===== src/rtl/bitsim_pkg.sv =====
// Shared defaults and FSM state type for the select generator.
// Optional feature macro: BIT_SEL_GEN_PERF_EN (perf_beats counter).
package bitsim_pkg;

    localparam int LANES_DEF     = 16;
    localparam int SEL_WIDTH_DEF = 5;
    localparam int SEL_ZERO      = LANES_DEF;

    typedef enum logic {
        ST_IDLE = 1'b0,
        ST_EMIT = 1'b1
    } state_t;

endpackage


===== src/rtl/lsb_first_enc.sv =====
// Lowest-set-bit encoder: index of the lowest set lane, whether it is
// the only set lane, and whether any lane is set.
module lsb_first_enc
    import bitsim_pkg::*;
#(
    parameter int LANES     = LANES_DEF,
    parameter int SEL_WIDTH = SEL_WIDTH_DEF
) (
    input  logic [LANES-1:0]     i_pending,
    output logic [SEL_WIDTH-1:0] o_index,
    output logic                 o_one_hot_last,
    output logic                 o_any
);

    logic [LANES-1:0] w_rest;

    assign w_rest         = i_pending & (i_pending - LANES'(1));
    assign o_any          = |i_pending;
    assign o_one_hot_last = o_any && (w_rest == '0);

    // Scan high to low so the lowest set lane wins.
    always_comb begin
        o_index = '0;
        for (int i = LANES - 1; i >= 0; i--) begin
            if (i_pending[i]) begin
                o_index = SEL_WIDTH'(i);
            end
        end
    end

endmodule


===== src/rtl/bit_sel_gen.sv =====
// Converts a nonzero-lane mask into a stream of mux selects, lowest lane
// first. BIT_SEL_GEN_PERF_EN adds a 32-bit output-beat counter.
module bit_sel_gen
    import bitsim_pkg::*;
#(
    parameter int LANES     = LANES_DEF,
    parameter int SEL_WIDTH = SEL_WIDTH_DEF
) (
    input  logic                 clk,
    input  logic                 reset,
    input  logic                 in_valid,
    input  logic [LANES-1:0]     in_mask,
    output logic                 in_ready,
    output logic                 out_valid,
    input  logic                 out_ready,
    output logic [SEL_WIDTH-1:0] out_sel,
    output logic                 out_last
`ifdef BIT_SEL_GEN_PERF_EN
    ,
    output logic [31:0]          perf_beats
`endif
);

    state_t                 r_state;
    state_t                 w_state_nxt;
    logic [LANES-1:0]       r_pending;
    logic [LANES-1:0]       w_pending_nxt;
    logic [LANES-1:0]       w_pending_clr;
    logic [SEL_WIDTH-1:0]   w_idx;
    logic                   w_one;
    logic                   w_any;
    logic                   w_in_fire;
    logic                   w_out_fire;

    lsb_first_enc #(
        .LANES     (LANES),
        .SEL_WIDTH (SEL_WIDTH)
    ) u_enc (
        .i_pending      (r_pending),
        .o_index        (w_idx),
        .o_one_hot_last (w_one),
        .o_any          (w_any)
    );

    assign w_pending_clr = r_pending & (r_pending - LANES'(1));

    always_ff @(posedge clk or posedge reset) begin
        if (reset) begin
            r_state   <= ST_IDLE;
            r_pending <= '0;
        end else begin
            r_state   <= w_state_nxt;
            r_pending <= w_pending_nxt;
        end
    end

    always_comb begin
        w_state_nxt   = r_state;
        w_pending_nxt = r_pending;
        out_valid     = 1'b0;
        out_sel       = '0;
        out_last      = 1'b0;
        in_ready      = 1'b0;
        w_in_fire     = 1'b0;
        w_out_fire    = 1'b0;
        unique case (r_state)
            ST_IDLE: begin
                in_ready = 1'b1;
            end
            ST_EMIT: begin
                out_valid = 1'b1;
                // An empty mask yields one bypass beat.
                out_sel   = w_any ? w_idx : SEL_WIDTH'(LANES);
                out_last  = w_one || !w_any;
                in_ready  = out_ready && out_last;
            end
            default: ;
        endcase
        w_in_fire  = in_valid && in_ready;
        w_out_fire = out_valid && out_ready;
        if (w_in_fire) begin
            w_pending_nxt = in_mask;
            w_state_nxt   = ST_EMIT;
        end else if (w_out_fire) begin
            if (out_last) begin
                w_pending_nxt = '0;
                w_state_nxt   = ST_IDLE;
            end else begin
                w_pending_nxt = w_pending_clr;
            end
        end
    end

`ifdef BIT_SEL_GEN_PERF_EN
    logic [31:0] r_perf;

    always_ff @(posedge clk or posedge reset) begin
        if (reset) begin
            r_perf <= '0;
        end else if (w_out_fire) begin
            r_perf <= r_perf + 32'd1;
        end
    end

    assign perf_beats = r_perf;
`endif

endmodule


===== config.mk =====
export PLATFORM = asap7
export DESIGN_NAME = bit_sel_gen
export DESIGN_NICKNAME = d
export VERILOG_FILES = /design/src/rtl/bitsim_pkg.sv /design/src/rtl/lsb_first_enc.sv /design/src/rtl/bit_sel_gen.sv
export SDC_FILE = /design/constraint.sdc
export NUM_CORES = 1
export LEC_CHECK = 0
export ABC_CLOCK_PERIOD_IN_PS = 600
export BUFFER_PORTS_ARGS = -buffer_cell BUFx2_ASAP7_75t_R
export CORE_UTILIZATION = 61
export CORNER = BC
export CTS_CLUSTER_SIZE = 12
export DETAILED_ROUTE_END_ITERATION = 16
export PLACE_DENSITY_LB_ADDON = 0.05
export SYNTH_ARGS = -nofsm -noshare
export SYNTH_HDL_FRONTEND = slang
export SYNTH_SLANG_ARGS = --single-unit

===== constraint.sdc =====
# times in ps, capacitances in fF
create_clock -name clk -period 600 [get_ports clk]
set_input_delay 150 -clock clk [delete_from_list [all_inputs] [get_ports clk]]
set_output_delay 150 -clock clk [all_outputs]
set_load 1 [all_outputs]

==> results of run 1 <==
[power by group through the flow]
stage | registers, µW | logic (µW) | clock network, µW
final | 93.9 | 297 | 22.6
after global routing | 95.7 | 308 | 24.3
after CTS | 93.4 | 296 | 22.9
after detailed placement | 94.7 | 295 | 0
after global placement | 93.9 | 292 | 0
after floorplan | 72.7 | 294 | 0
[synth_stat cells (2+ instances only)]
cell type                instances  area, µm²
AND2x2_ASAP7_75t_R              12      1.050
NOR2x1_ASAP7_75t_R               9     0.7873
AND5x1_ASAP7_75t_R               2     0.2333
AO21x1_ASAP7_75t_R               8     0.6998
BUFx4f_ASAP7_75t_R               3     0.3499
AND3x1_ASAP7_75t_R              28      2.449
AO221x1_ASAP7_75t_R              8      1.166
NAND2x1_ASAP7_75t_R              4     0.3499
AND4x1_ASAP7_75t_R               3     0.3062
AOI21x1_ASAP7_75t_R              6     0.6998
INVx1_ASAP7_75t_R               22     0.9623
BUFx3_ASAP7_75t_R                2     0.1750
AND4x2_ASAP7_75t_R               8     0.9331
BUFx6f_ASAP7_75t_R               5     0.7290
OAI21x1_ASAP7_75t_R              2     0.2333
DFFASRHQNx1_ASAP7_75t_R         17      6.444
BUFx2_ASAP7_75t_R                5     0.3645
AO221x2_ASAP7_75t_R              9      1.443
[stage by stage]
step	setup slack, ps	std cells	power (µW)
3_5_place_dp	218.5	237	389.4
3_3_place_gp	220.8	237	385.9
6_report	176.3	241	413.2
4_1_cts	178.9	241	411.8
2_1_floorplan	255.5	183	366.8
5_1_grt	171.2	241	427.7
[worst max-delay path, delay by kind of cell (launching register included)]
family,cells,cell delay (ps)
AO/OA/AOI/OAI,1,20
buffers and inverters,1,14
flip-flops,1,70
AND/OR/NAND/NOR,4,134
[cell usage in the layout (no fill, tap or decap), drive strengths merged, types with 2 or more instances in the layout]
cell type	count
AND4	11
INV	22
OAI21	2
DFFASRHQN	17
TIEHI	17
AO21	9
AND2	12
NOR2	9
AND3	28
NAND2	4
AND5	3
AO221	17
BUF	31
AOI21	6
[routing by layer]
metal | vias to the layer above | wire length (µm) | track usage (%)
M3 | 133 | 230 | 19.68
M6 | 0 | 0 | 0
M5 | 0 | 15 | 2.786
M7 | - | 0 | 0
M1 | 654 | - | -
M4 | 26 | 44 | 2.204
M2 | 949 | 139 | 19.43
[flip-flops by register name (all words and copies together), names as in the netlist]
register   flops
r_pending     16
r_state        1
[how the worst min path moves through the flow]
stage	start	to	slack [ps]
global route	r_state	r_state	62
finish	r_state	r_state	61
CTS	r_state	r_state	60
detailed placement	r_state	r_state	60
global placement	r_state	r_state	59
floorplan	r_pending[5]	r_pending[5]	56
[cells by family after synthesis]
logic type	share of synthesized area, %
other cells	0.2060
simple gates	32.21
flops	30.36
fa+ha+maj	0.6181
buf+inv	12.16
compound gates	24.45
[area by class of cell]
class                      instances  area share (%)
sequential                        17           27.08
clock buffer                       4           1.225
timing repair buffer              27           8.272
tap                               42           5.147
inverter                          22           4.044
multi-input combinational        112           51.10
tie                               17           3.125
==> out/results.env, run 1 <==
GRT_START_MAX_NET_PINS=18
SYNTH_AREA_PER_CELL_UM2=0.1271
CTS_ROOT_BUF='BUFx2_ASAP7_75t_R'
HOLD_BUF_COUNT_CTS=0
FLOORPLAN.DIE_AREA_UM2=62.39
MAXIMUM_CLOCK_PATH_BUFFER_COUNT=2
H-TREE-DEPTH=1
LAYOUT-DRIVE-GT1-SHARE_PCT=34.17
SWITCHING_SHARE_PCT=44.59
CLOCK_POWER_SHARE_PCT=5.5
GR_USAGE_TOTAL_PCT=9.060
POWER_SWITCHING_uW=184.3
WIRELENGTH_PER_CELL_UM=1.784
WORST_FLOP_TO_FLOP_PATH_ENDPOINT='r_pending[10]'
R2R.WORST_PATH.CELLS=7
TIMING.FINAL.CRIT_SHARE_PCT=70.61
MAX_STAGE_DELAY_PS=70
NUMBER_OF_CLOCK_SINKS=17
WORST_R2R_STARTPOINT='r_pending[2]'
REG2REG_SETUP_SLACK_PS=306
FINAL_DESIGN_AREA_NO_FILL_UM2=23.79
WORSTPATHARRIVAL_PS=274
POST_CTS_RESIZED=0
MULTIINPUTGATEAREA_UM2=12.16
RSZ0062_AT_GRT='no'
PLACE.DETAILED.HPWL_UM=323.5
SYNTH-ASYNC-RESET-RATIO_PCT=100.0
TIMING.CRITICAL_PATH.CELLS='AND4x2 -> AND5x1 -> OA221x2 -> AND5x2 -> OR2x2 -> BUFx2'
FIN_WORST_SKEW_PS=2.385
OUTCOME='finished clean'
HOLDCRITPATHCLASS='flip-flop to flip-flop'
CRIT_PATH_CAPTURE_TYPE='output port'
FINALWORSTPATHREQUIREDPERIOD_PS=423.7
FIN_WORST_HOLD_SLACK_PS=60.72
SYNTH_SEQ_AREA_SHARE_PCT=30.36
SYNTH-MAIN-FF-CELL='DFFASRHQNx1_ASAP7_75t_R'
SYN_TO_FINAL_GROWTH_PCT=12.09
CORE_REGION_AREA_UM2=33.07
WORST_PIN_SLEW_PS=108.5
WORST_SLEW_MARGIN_REL_PCT=66.08
MAX_CAP_VIOLATIONS=0
DRT_FIRST_PASS_ITERS=3
WORST_IR_DROP_VDD_uV=9834
NUM_VIAS=1762
SHARE_SEQ_OF_TOTAL_POWER_PCT=22.7
AVGVIACOUNTPERCELL=7.311
SLEW_VIOL_FINAL=0
CTS_BUFFERS=3
CELL_INT_POWER_uW=229.0
SYNTH_SEQ_CELLS=17
TIMING.FMAX_GHz=2.360
DRT_ITER0_MARKERS=54
SYN-CELL-AREA_UM2=21.23
FINALCOREUTILIZATION_PCT=71.96
MIN_DELAY_PATH_DEPTH=2
CLOCK_LATENCY_PS=33
PLEAK_uW=0.01217
CP-ENDPOINT='in_ready'
CRITPATHKIND='flip-flop to output port'
CRITPATHLAUNCH='r_pending[2]'
CRIT_SLOWEST_CELL='DFFASRHQNx1_ASAP7_75t_R'
IO_PINS=28
GRT_PASS1_VIAS=1618
FINALHOLDVIOLCOUNT=0
GRT_FIRST_PASS_WIRELENGTH_UM=707
PWR_DENSITY_CELL_nW_PER_UM2=17370
GLOBALROUTEOVERFLOWTOTAL=0
TOTAL_PLACED_INSTANCE_AREA_UM2=23.50
INITIAL_UTILIZATION_PCT=64.20
ROUTE.FINAL.WIRE_LENGTH_UM=430
SETUP_VIOL=0
CTS_POST_SETUP_BUFFERS_INSERTED=0
TRITONCTS_CLOCK_TREE='built'
FIN_NETS=220
INSERTEDDIODECOUNT=0
CHIPHEIGHT_UM=7.899
FP-ROW-COUNT=21
ANT_NETS=0
SEQ_AREA_UM2=6.444
COMBINATIONALPOWERSHARE_PCT=71.8
SYNTHCELLS=167
PLACE.PORT_BUFFERS=27
SYNTH-WARNING-COUNT=1
CLK_PIN_SLEW_WORST_SETUP_HOLD_PATHS_PS=22
SYNTH.LIB_CELLS_USED.DISTINCT=32
REQUIRED_PS=450
SETUP_TOTAL_NEGATIVE_SLACK_PS=0
BIGGEST_FANOUT_ALONG_THE_WORST_TIMING_PATH=12
DIE_W_UM=7.899
SETUP.WORST_PATH.START_CLASS='flip-flop'
PLACE_CONGESTION=0.4752
FILLERS=178
POST-ROUTE-DRC-COUNT=0
(Power assumes the default switching activity.)
==> inputs of run 2 (changes only) <==
Settings changed: ABC_CLOCK_PERIOD_IN_PS 600 to 380, CORE_UTILIZATION 61 to 51.
Clock period 600 ps to 380 ps, I/O delays scaled along.
==> run 2 against run 1 <==
Net effect: design area is 1.2% higher; setup slack worse by 160 ps; routed wire length is 6.7% higher; clock power is 57% higher; die area is 14% higher; sequential power is 50% higher; combinational power is 63% higher; hold slack hardly changed; critical path depth stayed put; global-route usage is 0.84 points lower; clock skew is 0.15 ps lower; power is 59% higher.
==> out/results.env, run 2 (synthesis gave the netlist of run 1 again) <==
LAYOUT_TOP_REGISTERS='r_pending (16), r_state (1)'
TIMING.FMAX_GHz=2.776
LAYOUT.CELLS.MOST_COMMON_LIST='BUFx2_ASAP7_75t_R, AND3x1_ASAP7_75t_R, INVx1_ASAP7_75t_R, DFFASRHQNx1_ASAP7_75t_R, TIEHIx1_ASAP7_75t_R'
PLEAK_uW=0.01244  # +2.2%
CLK_PIN_SLEW_WORST_SETUP_HOLD_PATHS_PS=22  # about the same
AVGVIACOUNTPERCELL=7.004  # -4.2%
H-TREE-DEPTH=1  # unchanged
GR_USAGE_TOTAL_PCT=8.224  # -0.84 points
FIN_NETS=222  # +0.91%
SETUP_VIOL=0  # unchanged
FIN_WORST_SKEW_PS=2.232  # -0.1532 ps
CHIPHEIGHT_UM=8.451  # +7.0%
BIGGEST_FANOUT_ALONG_THE_WORST_TIMING_PATH=12  # unchanged
POST_CTS_RESIZED=0  # unchanged
MIN_DELAY_PATH_DEPTH=2  # unchanged
RSZ0062_AT_GRT='no'
FINALHOLDVIOLCOUNT=0  # unchanged
WORST_SLEW_MARGIN_REL_PCT=64.88  # -1.2 points
FILLERS=215  # +21%
LAYOUT-DRIVE-GT1-SHARE_PCT=34.83  # +0.66 points
WORST_R2R_STARTPOINT='r_pending[3]'
CTS_BUFFERS=3  # unchanged
REGISTERS.TOP_BY_FF_COUNT='r_pending'
FP-ROW-COUNT=23  # +9.5%
REG2REG_SETUP_SLACK_PS=93  # -213 ps
WORST_FLOP_TO_FLOP_PATH_ENDPOINT='r_pending[1]'
CRIT_PATH_CAPTURE_TYPE='output port'
NUMBER_OF_FLIP_FLOPS_IN_THE_LARGEST_REGISTER=16  # unchanged
R2R.WORST_PATH.CELLS=7  # unchanged
GLOBALROUTEOVERFLOWTOTAL=0  # unchanged
CTS_POST_SETUP_BUFFERS_INSERTED=0  # unchanged
HOLDCRITPATHCLASS='flip-flop to flip-flop'
LAYOUTNONFILLERINSTCOUNT=247  # +2.5%
CLOCK_LATENCY_PS=33  # about the same
ROUTE.FINAL.WIRE_LENGTH_UM=459  # +6.7%
INITIAL_UTILIZATION_PCT=53.65  # -11 points
TIMING.FINAL.CRIT_SHARE_PCT=94.81
SETUP.WORST_PATH.START_CLASS='flip-flop'
TIMING.HOLD.WORST.START='r_pending[5]'
SLEW_VIOL_FINAL=0  # unchanged
WIRELENGTH_PER_CELL_UM=1.858  # +4.2%
CRIT_SLOWEST_CELL='DFFASRHQNx1_ASAP7_75t_R'
CTS_ROOT_BUF='BUFx2_ASAP7_75t_R'
TIMING.CRITICAL_PATH.MAX_DELAY_FAMILY='simple AND/OR/NAND/NOR gates'
GRT_PASS1_VIAS=1558  # -3.7%
MULTIINPUTGATEAREA_UM2=12.16  # unchanged
MAXIMUM_CLOCK_PATH_BUFFER_COUNT=2  # unchanged
SYN_TO_FINAL_GROWTH_PCT=13.46
DRT_FIRST_PASS_ITERS=4  # +1
POST-ROUTE-DRC-COUNT=0  # unchanged
PLACE_WORST_SETUP_SLACK_PS=60.74  # -157.8 ps
HOLD_BUF_COUNT_CTS=0  # unchanged
TRITONCTS_CLOCK_TREE='built'
PLACE_CONGESTION=0.5143  # +8.2%
DIE_W_UM=8.451  # +7.0%
FINAL_CRITICAL_PATH_SETUP_SLACK_PS=19.74  # -156.6 ps
IO_PINS=28  # unchanged
WORST_PIN_SLEW_PS=112.4  # +3.863 ps
INSERTEDDIODECOUNT=0  # unchanged
WORSTPATHARRIVAL_PS=265  # -8 ps
PWR_DENSITY_CELL_nW_PER_UM2=27350  # +57%
CRIT_BUF_INV=1  # unchanged
TIMING.CRITICAL_PATH.CELLS='AND4x2 -> AND5x1 -> OA221x2 -> AND5x2 -> OR2x2 -> BUFx2'
NUM_VIAS=1730  # -1.8%
PLACE.DETAILED.HPWL_UM=335.9  # +3.8%
FLOORPLAN.DIE_AREA_UM2=71.42  # +14%
DRT_ITER0_MARKERS=45  # -17%
CORE_REGION_AREA_UM2=39.57  # +20%
FINALWORSTPATHREQUIREDPERIOD_PS=360.3
WORST_IR_DROP_VDD_uV=6523  # -34%
GRT_FIRST_PASS_WIRELENGTH_UM=717  # +1.4%
PLACE.PORT_BUFFERS=27  # unchanged
NUMBER_OF_CLOCK_SINKS=17  # unchanged
SEQ_AREA_UM2=6.444  # unchanged
OUTCOME='finished clean'
MAX_STAGE_DELAY_PS=65  # -5 ps
GRT_START_MAX_NET_PINS=18  # unchanged
WORST_HOLD_PATH.ENDPOINT='r_pending[5]'
CRITPATHKIND='flip-flop to output port'
SETUP_TOTAL_NEGATIVE_SLACK_PS=0  # unchanged
DPL.CELL_COUNT=243  # +2.5%
REQUIRED_PS=285  # -165 ps
MAX_CAP_VIOLATIONS=0  # unchanged
ANT_NETS=0  # unchanged
LAYOUT_COMMONEST_CELL='BUFx2_ASAP7_75t_R'
run 2: cell types whose count changed in the layout (fill, tap and decap cells not counted):
cell,delta
BUFx3_ASAP7_75t_R,+2
run 2: report_power, final:
part,internal [µW],switching [µW]
Sequential,92.2,48.4
Clock,14.1,21.3
Combinational,258,225
run 2: how the worst max path moves through the flow:
| stage | depth (start not counted) | slack, ps | from | end |
|---|---|---|---|---|
| floorplan | 6 | 90 | r_pending[0] | in_ready |
| global placement | 6 | 64 | r_pending[3] | in_ready |
| detailed placement | 6 | 61 | r_pending[3] | in_ready |
| CTS | 6 | 21 | r_pending[3] | in_ready |
| global route | 6 | 13 | r_pending[3] | in_ready |
| finish | 6 | 20 | r_pending[3] | in_ready |
run 2: per-stage QoR:
step	hold WS, ps	area [µm²]	total power (µW)	util [%]
after floorplan	55.78	21.93	579.2	-
after global placement	59.17	23.79	616.6	60.13
after detailed placement	59.90	23.79	621.9	60.13
after CTS	60.33	24.09	658.6	60.87
after global routing	61.67	24.09	683.4	60.87
final	60.72	24.09	658.8	60.87
run 2: final cells by class:
cell class	instances	area share, %
Sequential cell	17	26.76
Clock buffer	4	1.211
Tie cell	17	3.087
Inverter	22	3.995
Tap cell	46	5.569
Timing Repair Buffer	29	8.898
Multi-Input combinational cell	112	50.48
run 2: metal layers:
layer	part of all wire, %	track usage, %	wire [µm]
M3	52	17.55	237
M4	8.9	1.981	41
M5	3.5	2.520	16
M6	0	0	0
M7	0	0	0
M2	36	17.87	163
run 2: worst min-delay path: cells and delay by family, from the launching register on:
family / cells / cell delay (ps)
flip-flops: 1 / 51
AO/OA/AOI/OAI: 2 / 24
==> inputs of run 3 (changes only) <==
--- a/constraint.sdc
+++ b/constraint.sdc
@@ -4,2 +4,2 @@
 set_output_delay 95 -clock clk [all_outputs]
-set_load 1 [all_outputs]
+set_load 0.5 [all_outputs]
==> run 3 against run 2 <==
Net effect: combinational power down 2%; clock skew up 0.74 ps; final cell count unchanged; die area unchanged; non-clock buffer count unchanged; sequential power about the same; power down 1.4%; first-iteration DRC count down 27%; utilization unchanged; critical endpoint unchanged.
==> out/results.env, run 3 (synthesis gave the netlist of run 1 again) <==
PLEAK_uW=0.01244  # unchanged
H-TREE-DEPTH=1  # unchanged
R2R.WORST_PATH.CELLS=7  # unchanged
CORE_REGION_AREA_UM2=39.57  # unchanged
FINALCOREUTILIZATION_PCT=60.87  # unchanged
WORST_IR_DROP_VDD_uV=6796  # +4.2%
LAYOUT.CELLS.MOST_COMMON_LIST='BUFx2_ASAP7_75t_R, AND3x1_ASAP7_75t_R, INVx1_ASAP7_75t_R, DFFASRHQNx1_ASAP7_75t_R, TIEHIx1_ASAP7_75t_R'
CP-ENDPOINT='in_ready'
GRT_PASS1_VIAS=1587  # +1.9%
BIGGEST_FANOUT_ALONG_THE_WORST_TIMING_PATH=12  # unchanged
TIMING.CRITICAL_PATH.MAX_DELAY_FAMILY='simple AND/OR/NAND/NOR gates'
WORST_PIN_SLEW_PS=115.7  # +3.333 ps
CELL_INT_POWER_uW=364.0  # about the same
CTS_BUFFERS=3  # unchanged
HOLDCRITPATHCLASS='flip-flop to flip-flop'
CTS_POST_SETUP_BUFFERS_INSERTED=0  # unchanged
WORST_FLOP_TO_FLOP_PATH_ENDPOINT='r_pending[1]'
MAXIMUM_CLOCK_PATH_BUFFER_COUNT=2  # unchanged
SLEW_VIOL_FINAL=0  # unchanged
GRT_START_MAX_NET_PINS=18  # unchanged
HOLD_BUF_COUNT_CTS=0  # unchanged
CTS_ROOT_BUF='BUFx2_ASAP7_75t_R'
POST_CTS_RESIZED=0  # unchanged
LAYOUT-DRIVE-GT1-SHARE_PCT=34.83  # unchanged
REG2REG_SETUP_SLACK_PS=94  # about the same
CLK_PIN_SLEW_WORST_SETUP_HOLD_PATHS_PS=23  # about the same
ANT_NETS=0  # unchanged
TIMING.CRITICAL_PATH.CELLS='AND4x2 -> AND5x1 -> OA221x2 -> AND5x2 -> OR2x2 -> BUFx2'
TRITONCTS_CLOCK_TREE='built'
LAYOUT_COMMONEST_CELL='BUFx2_ASAP7_75t_R'
NUM_VIAS=1699  # -1.8%
REGISTERS.TOP_BY_FF_COUNT='r_pending'
PLACE_CONGESTION=0.5143  # unchanged
CRIT_SLOWEST_CELL='DFFASRHQNx1_ASAP7_75t_R'
POWER_SWITCHING_uW=285.7  # -3.0%
GLOBALROUTEOVERFLOWTOTAL=0  # unchanged
SYN_TO_FINAL_GROWTH_PCT=13.46  # unchanged
DIE_W_UM=8.451  # unchanged
MAX_STAGE_DELAY_PS=65  # about the same
FP-ROW-COUNT=23  # unchanged
SETUP.WORST_PATH.START_CLASS='flip-flop'
FIN_WORST_SKEW_PS=2.975  # +0.7428 ps
CRITPATHKIND='flip-flop to output port'
CRIT_BUF_INV=1  # unchanged
GR_USAGE_TOTAL_PCT=7.991  # -0.23 points
REQUIRED_PS=285  # about the same
IO_PINS=28  # unchanged
FIN_NETS=222  # unchanged
SHARE_SEQ_OF_TOTAL_POWER_PCT=21.6  # +0.3 points
RSZ0062_AT_GRT='no'
PWR_DENSITY_CELL_nW_PER_UM2=26980  # -1.4%
WORST_SLEW_MARGIN_REL_PCT=63.83  # -1.0 points
CLOCK_POWER_SHARE_PCT=5.5  # about the same
NUMBER_OF_CLOCK_SINKS=17  # unchanged
TIMING.FINAL.CRIT_SHARE_PCT=94.15  # -0.65 points
WIRELENGTH_PER_CELL_UM=1.794  # -3.5%
LAYOUT_TOP_REGISTERS='r_pending (16), r_state (1)'
DRT_FIRST_PASS_ITERS=3  # -1
CRIT_PATH_CAPTURE_TYPE='output port'
FINALWORSTPATHREQUIREDPERIOD_PS=357.8  # -2.479 ps
SETUP_TOTAL_NEGATIVE_SLACK_PS=0  # unchanged
SWITCHING_SHARE_PCT=43.98  # -0.72 points
OUTCOME='finished clean'
WORSTPATHARRIVAL_PS=263  # -2 ps
DRT_ITER0_MARKERS=33  # -27%
CLOCK_LATENCY_PS=33  # about the same
FIN_WORST_HOLD_SLACK_PS=60.63  # -0.08890 ps
FILLERS=228  # +6.0%
PATH_DEPTH=6  # unchanged
FLOORPLAN.DIE_AREA_UM2=71.42  # unchanged
COMBINATIONALPOWERSHARE_PCT=72.9  # -0.4 points
ROUTE.FINAL.WIRE_LENGTH_UM=443  # -3.5%
MAX_CAP_VIOLATIONS=0  # unchanged
POWER_uW=649.7  # -1.4%
CHIPHEIGHT_UM=8.451  # unchanged
AVGVIACOUNTPERCELL=6.879  # -1.8%
PLACE.PORT_BUFFERS=27  # unchanged
CRITPATHLAUNCH='r_pending[3]'
INITIAL_UTILIZATION_PCT=53.65  # unchanged
SETUP_VIOL=0  # unchanged
INSERTEDDIODECOUNT=0  # unchanged
WORST_R2R_STARTPOINT='r_pending[3]'
PLACE.DETAILED.HPWL_UM=333.2  # -0.80%
POST-ROUTE-DRC-COUNT=0  # unchanged
GRT_FIRST_PASS_WIRELENGTH_UM=710  # -0.98%
TIMING.FMAX_GHz=2.795  # +0.69%
NUMBER_OF_FLIP_FLOPS_IN_THE_LARGEST_REGISTER=16  # unchanged
FINALHOLDVIOLCOUNT=0  # unchanged
-- run 3: cell counts in the layout (fill, tap and decap cells not counted) --
Identical to the previous run, type by type.
-- run 3: cell type report --
class | count | area (µm²) | area share, %
Multi-Input combinational cell | 112 | 12.16 | 50.48
Sequential cell | 17 | 6.444 | 26.76
Timing Repair Buffer | 29 | 2.143 | 8.898
Tap cell | 46 | 1.341 | 5.569
Inverter | 22 | 0.9623 | 3.995
Tie cell | 17 | 0.7436 | 3.087
Clock buffer | 4 | 0.2916 | 1.211
-- run 3: worst reg2reg max path, delay by kind of cell (launching register included) --
family             cells  stage delay (ps)
and+or+nand+nor        4              140
DFF                    1               65
AOI/OAI and AO/OA      3               71
-- run 3: layer usage --
metal	share of wire [%]	up-vias	track usage, %	wire length, µm
M7	0	-	0	0
M6	0	0	0	0
M5	3.2	0	2.205	14
M4	7.2	20	1.741	32
M3	51	105	17.23	228
M2	38	916	17.54	167
M1	-	658	-	-
-- run 3: how the worst min path moves through the flow --
| stage | start | endpoint | slack [ps] | cells after the start |
|---|---|---|---|---|
| after global routing | r_pending[5] | r_pending[5] | 63 | 2 |
| after CTS | r_pending[5] | r_pending[5] | 61 | 2 |
| after detailed placement | r_pending[5] | r_pending[5] | 61 | 2 |
| after floorplan | r_pending[5] | r_pending[5] | 56 | 2 |
| final | r_pending[5] | r_pending[5] | 61 | 2 |
| after global placement | r_state | r_state | 59 | 2 |
-- run 3: power by group through the flow --
stage	registers [µW]	logic, µW	clock network (µW)
after CTS	140	474	36.5
after detailed placement	142	472	0
after global placement	141	469	0
final	140	474	35.6
after global routing	143	494	37.8
after floorplan	115	457	0
-- run 3: stage by stage --
step                      area (µm²)  cells  worst slack, ps
final                          24.09    247            22.22
after global routing           24.09    247            15.54
after CTS                      24.09    247            21.84
after detailed placement       23.79    243            60.44
after global placement         23.79    243            64.94
after floorplan                21.93    183            91.27
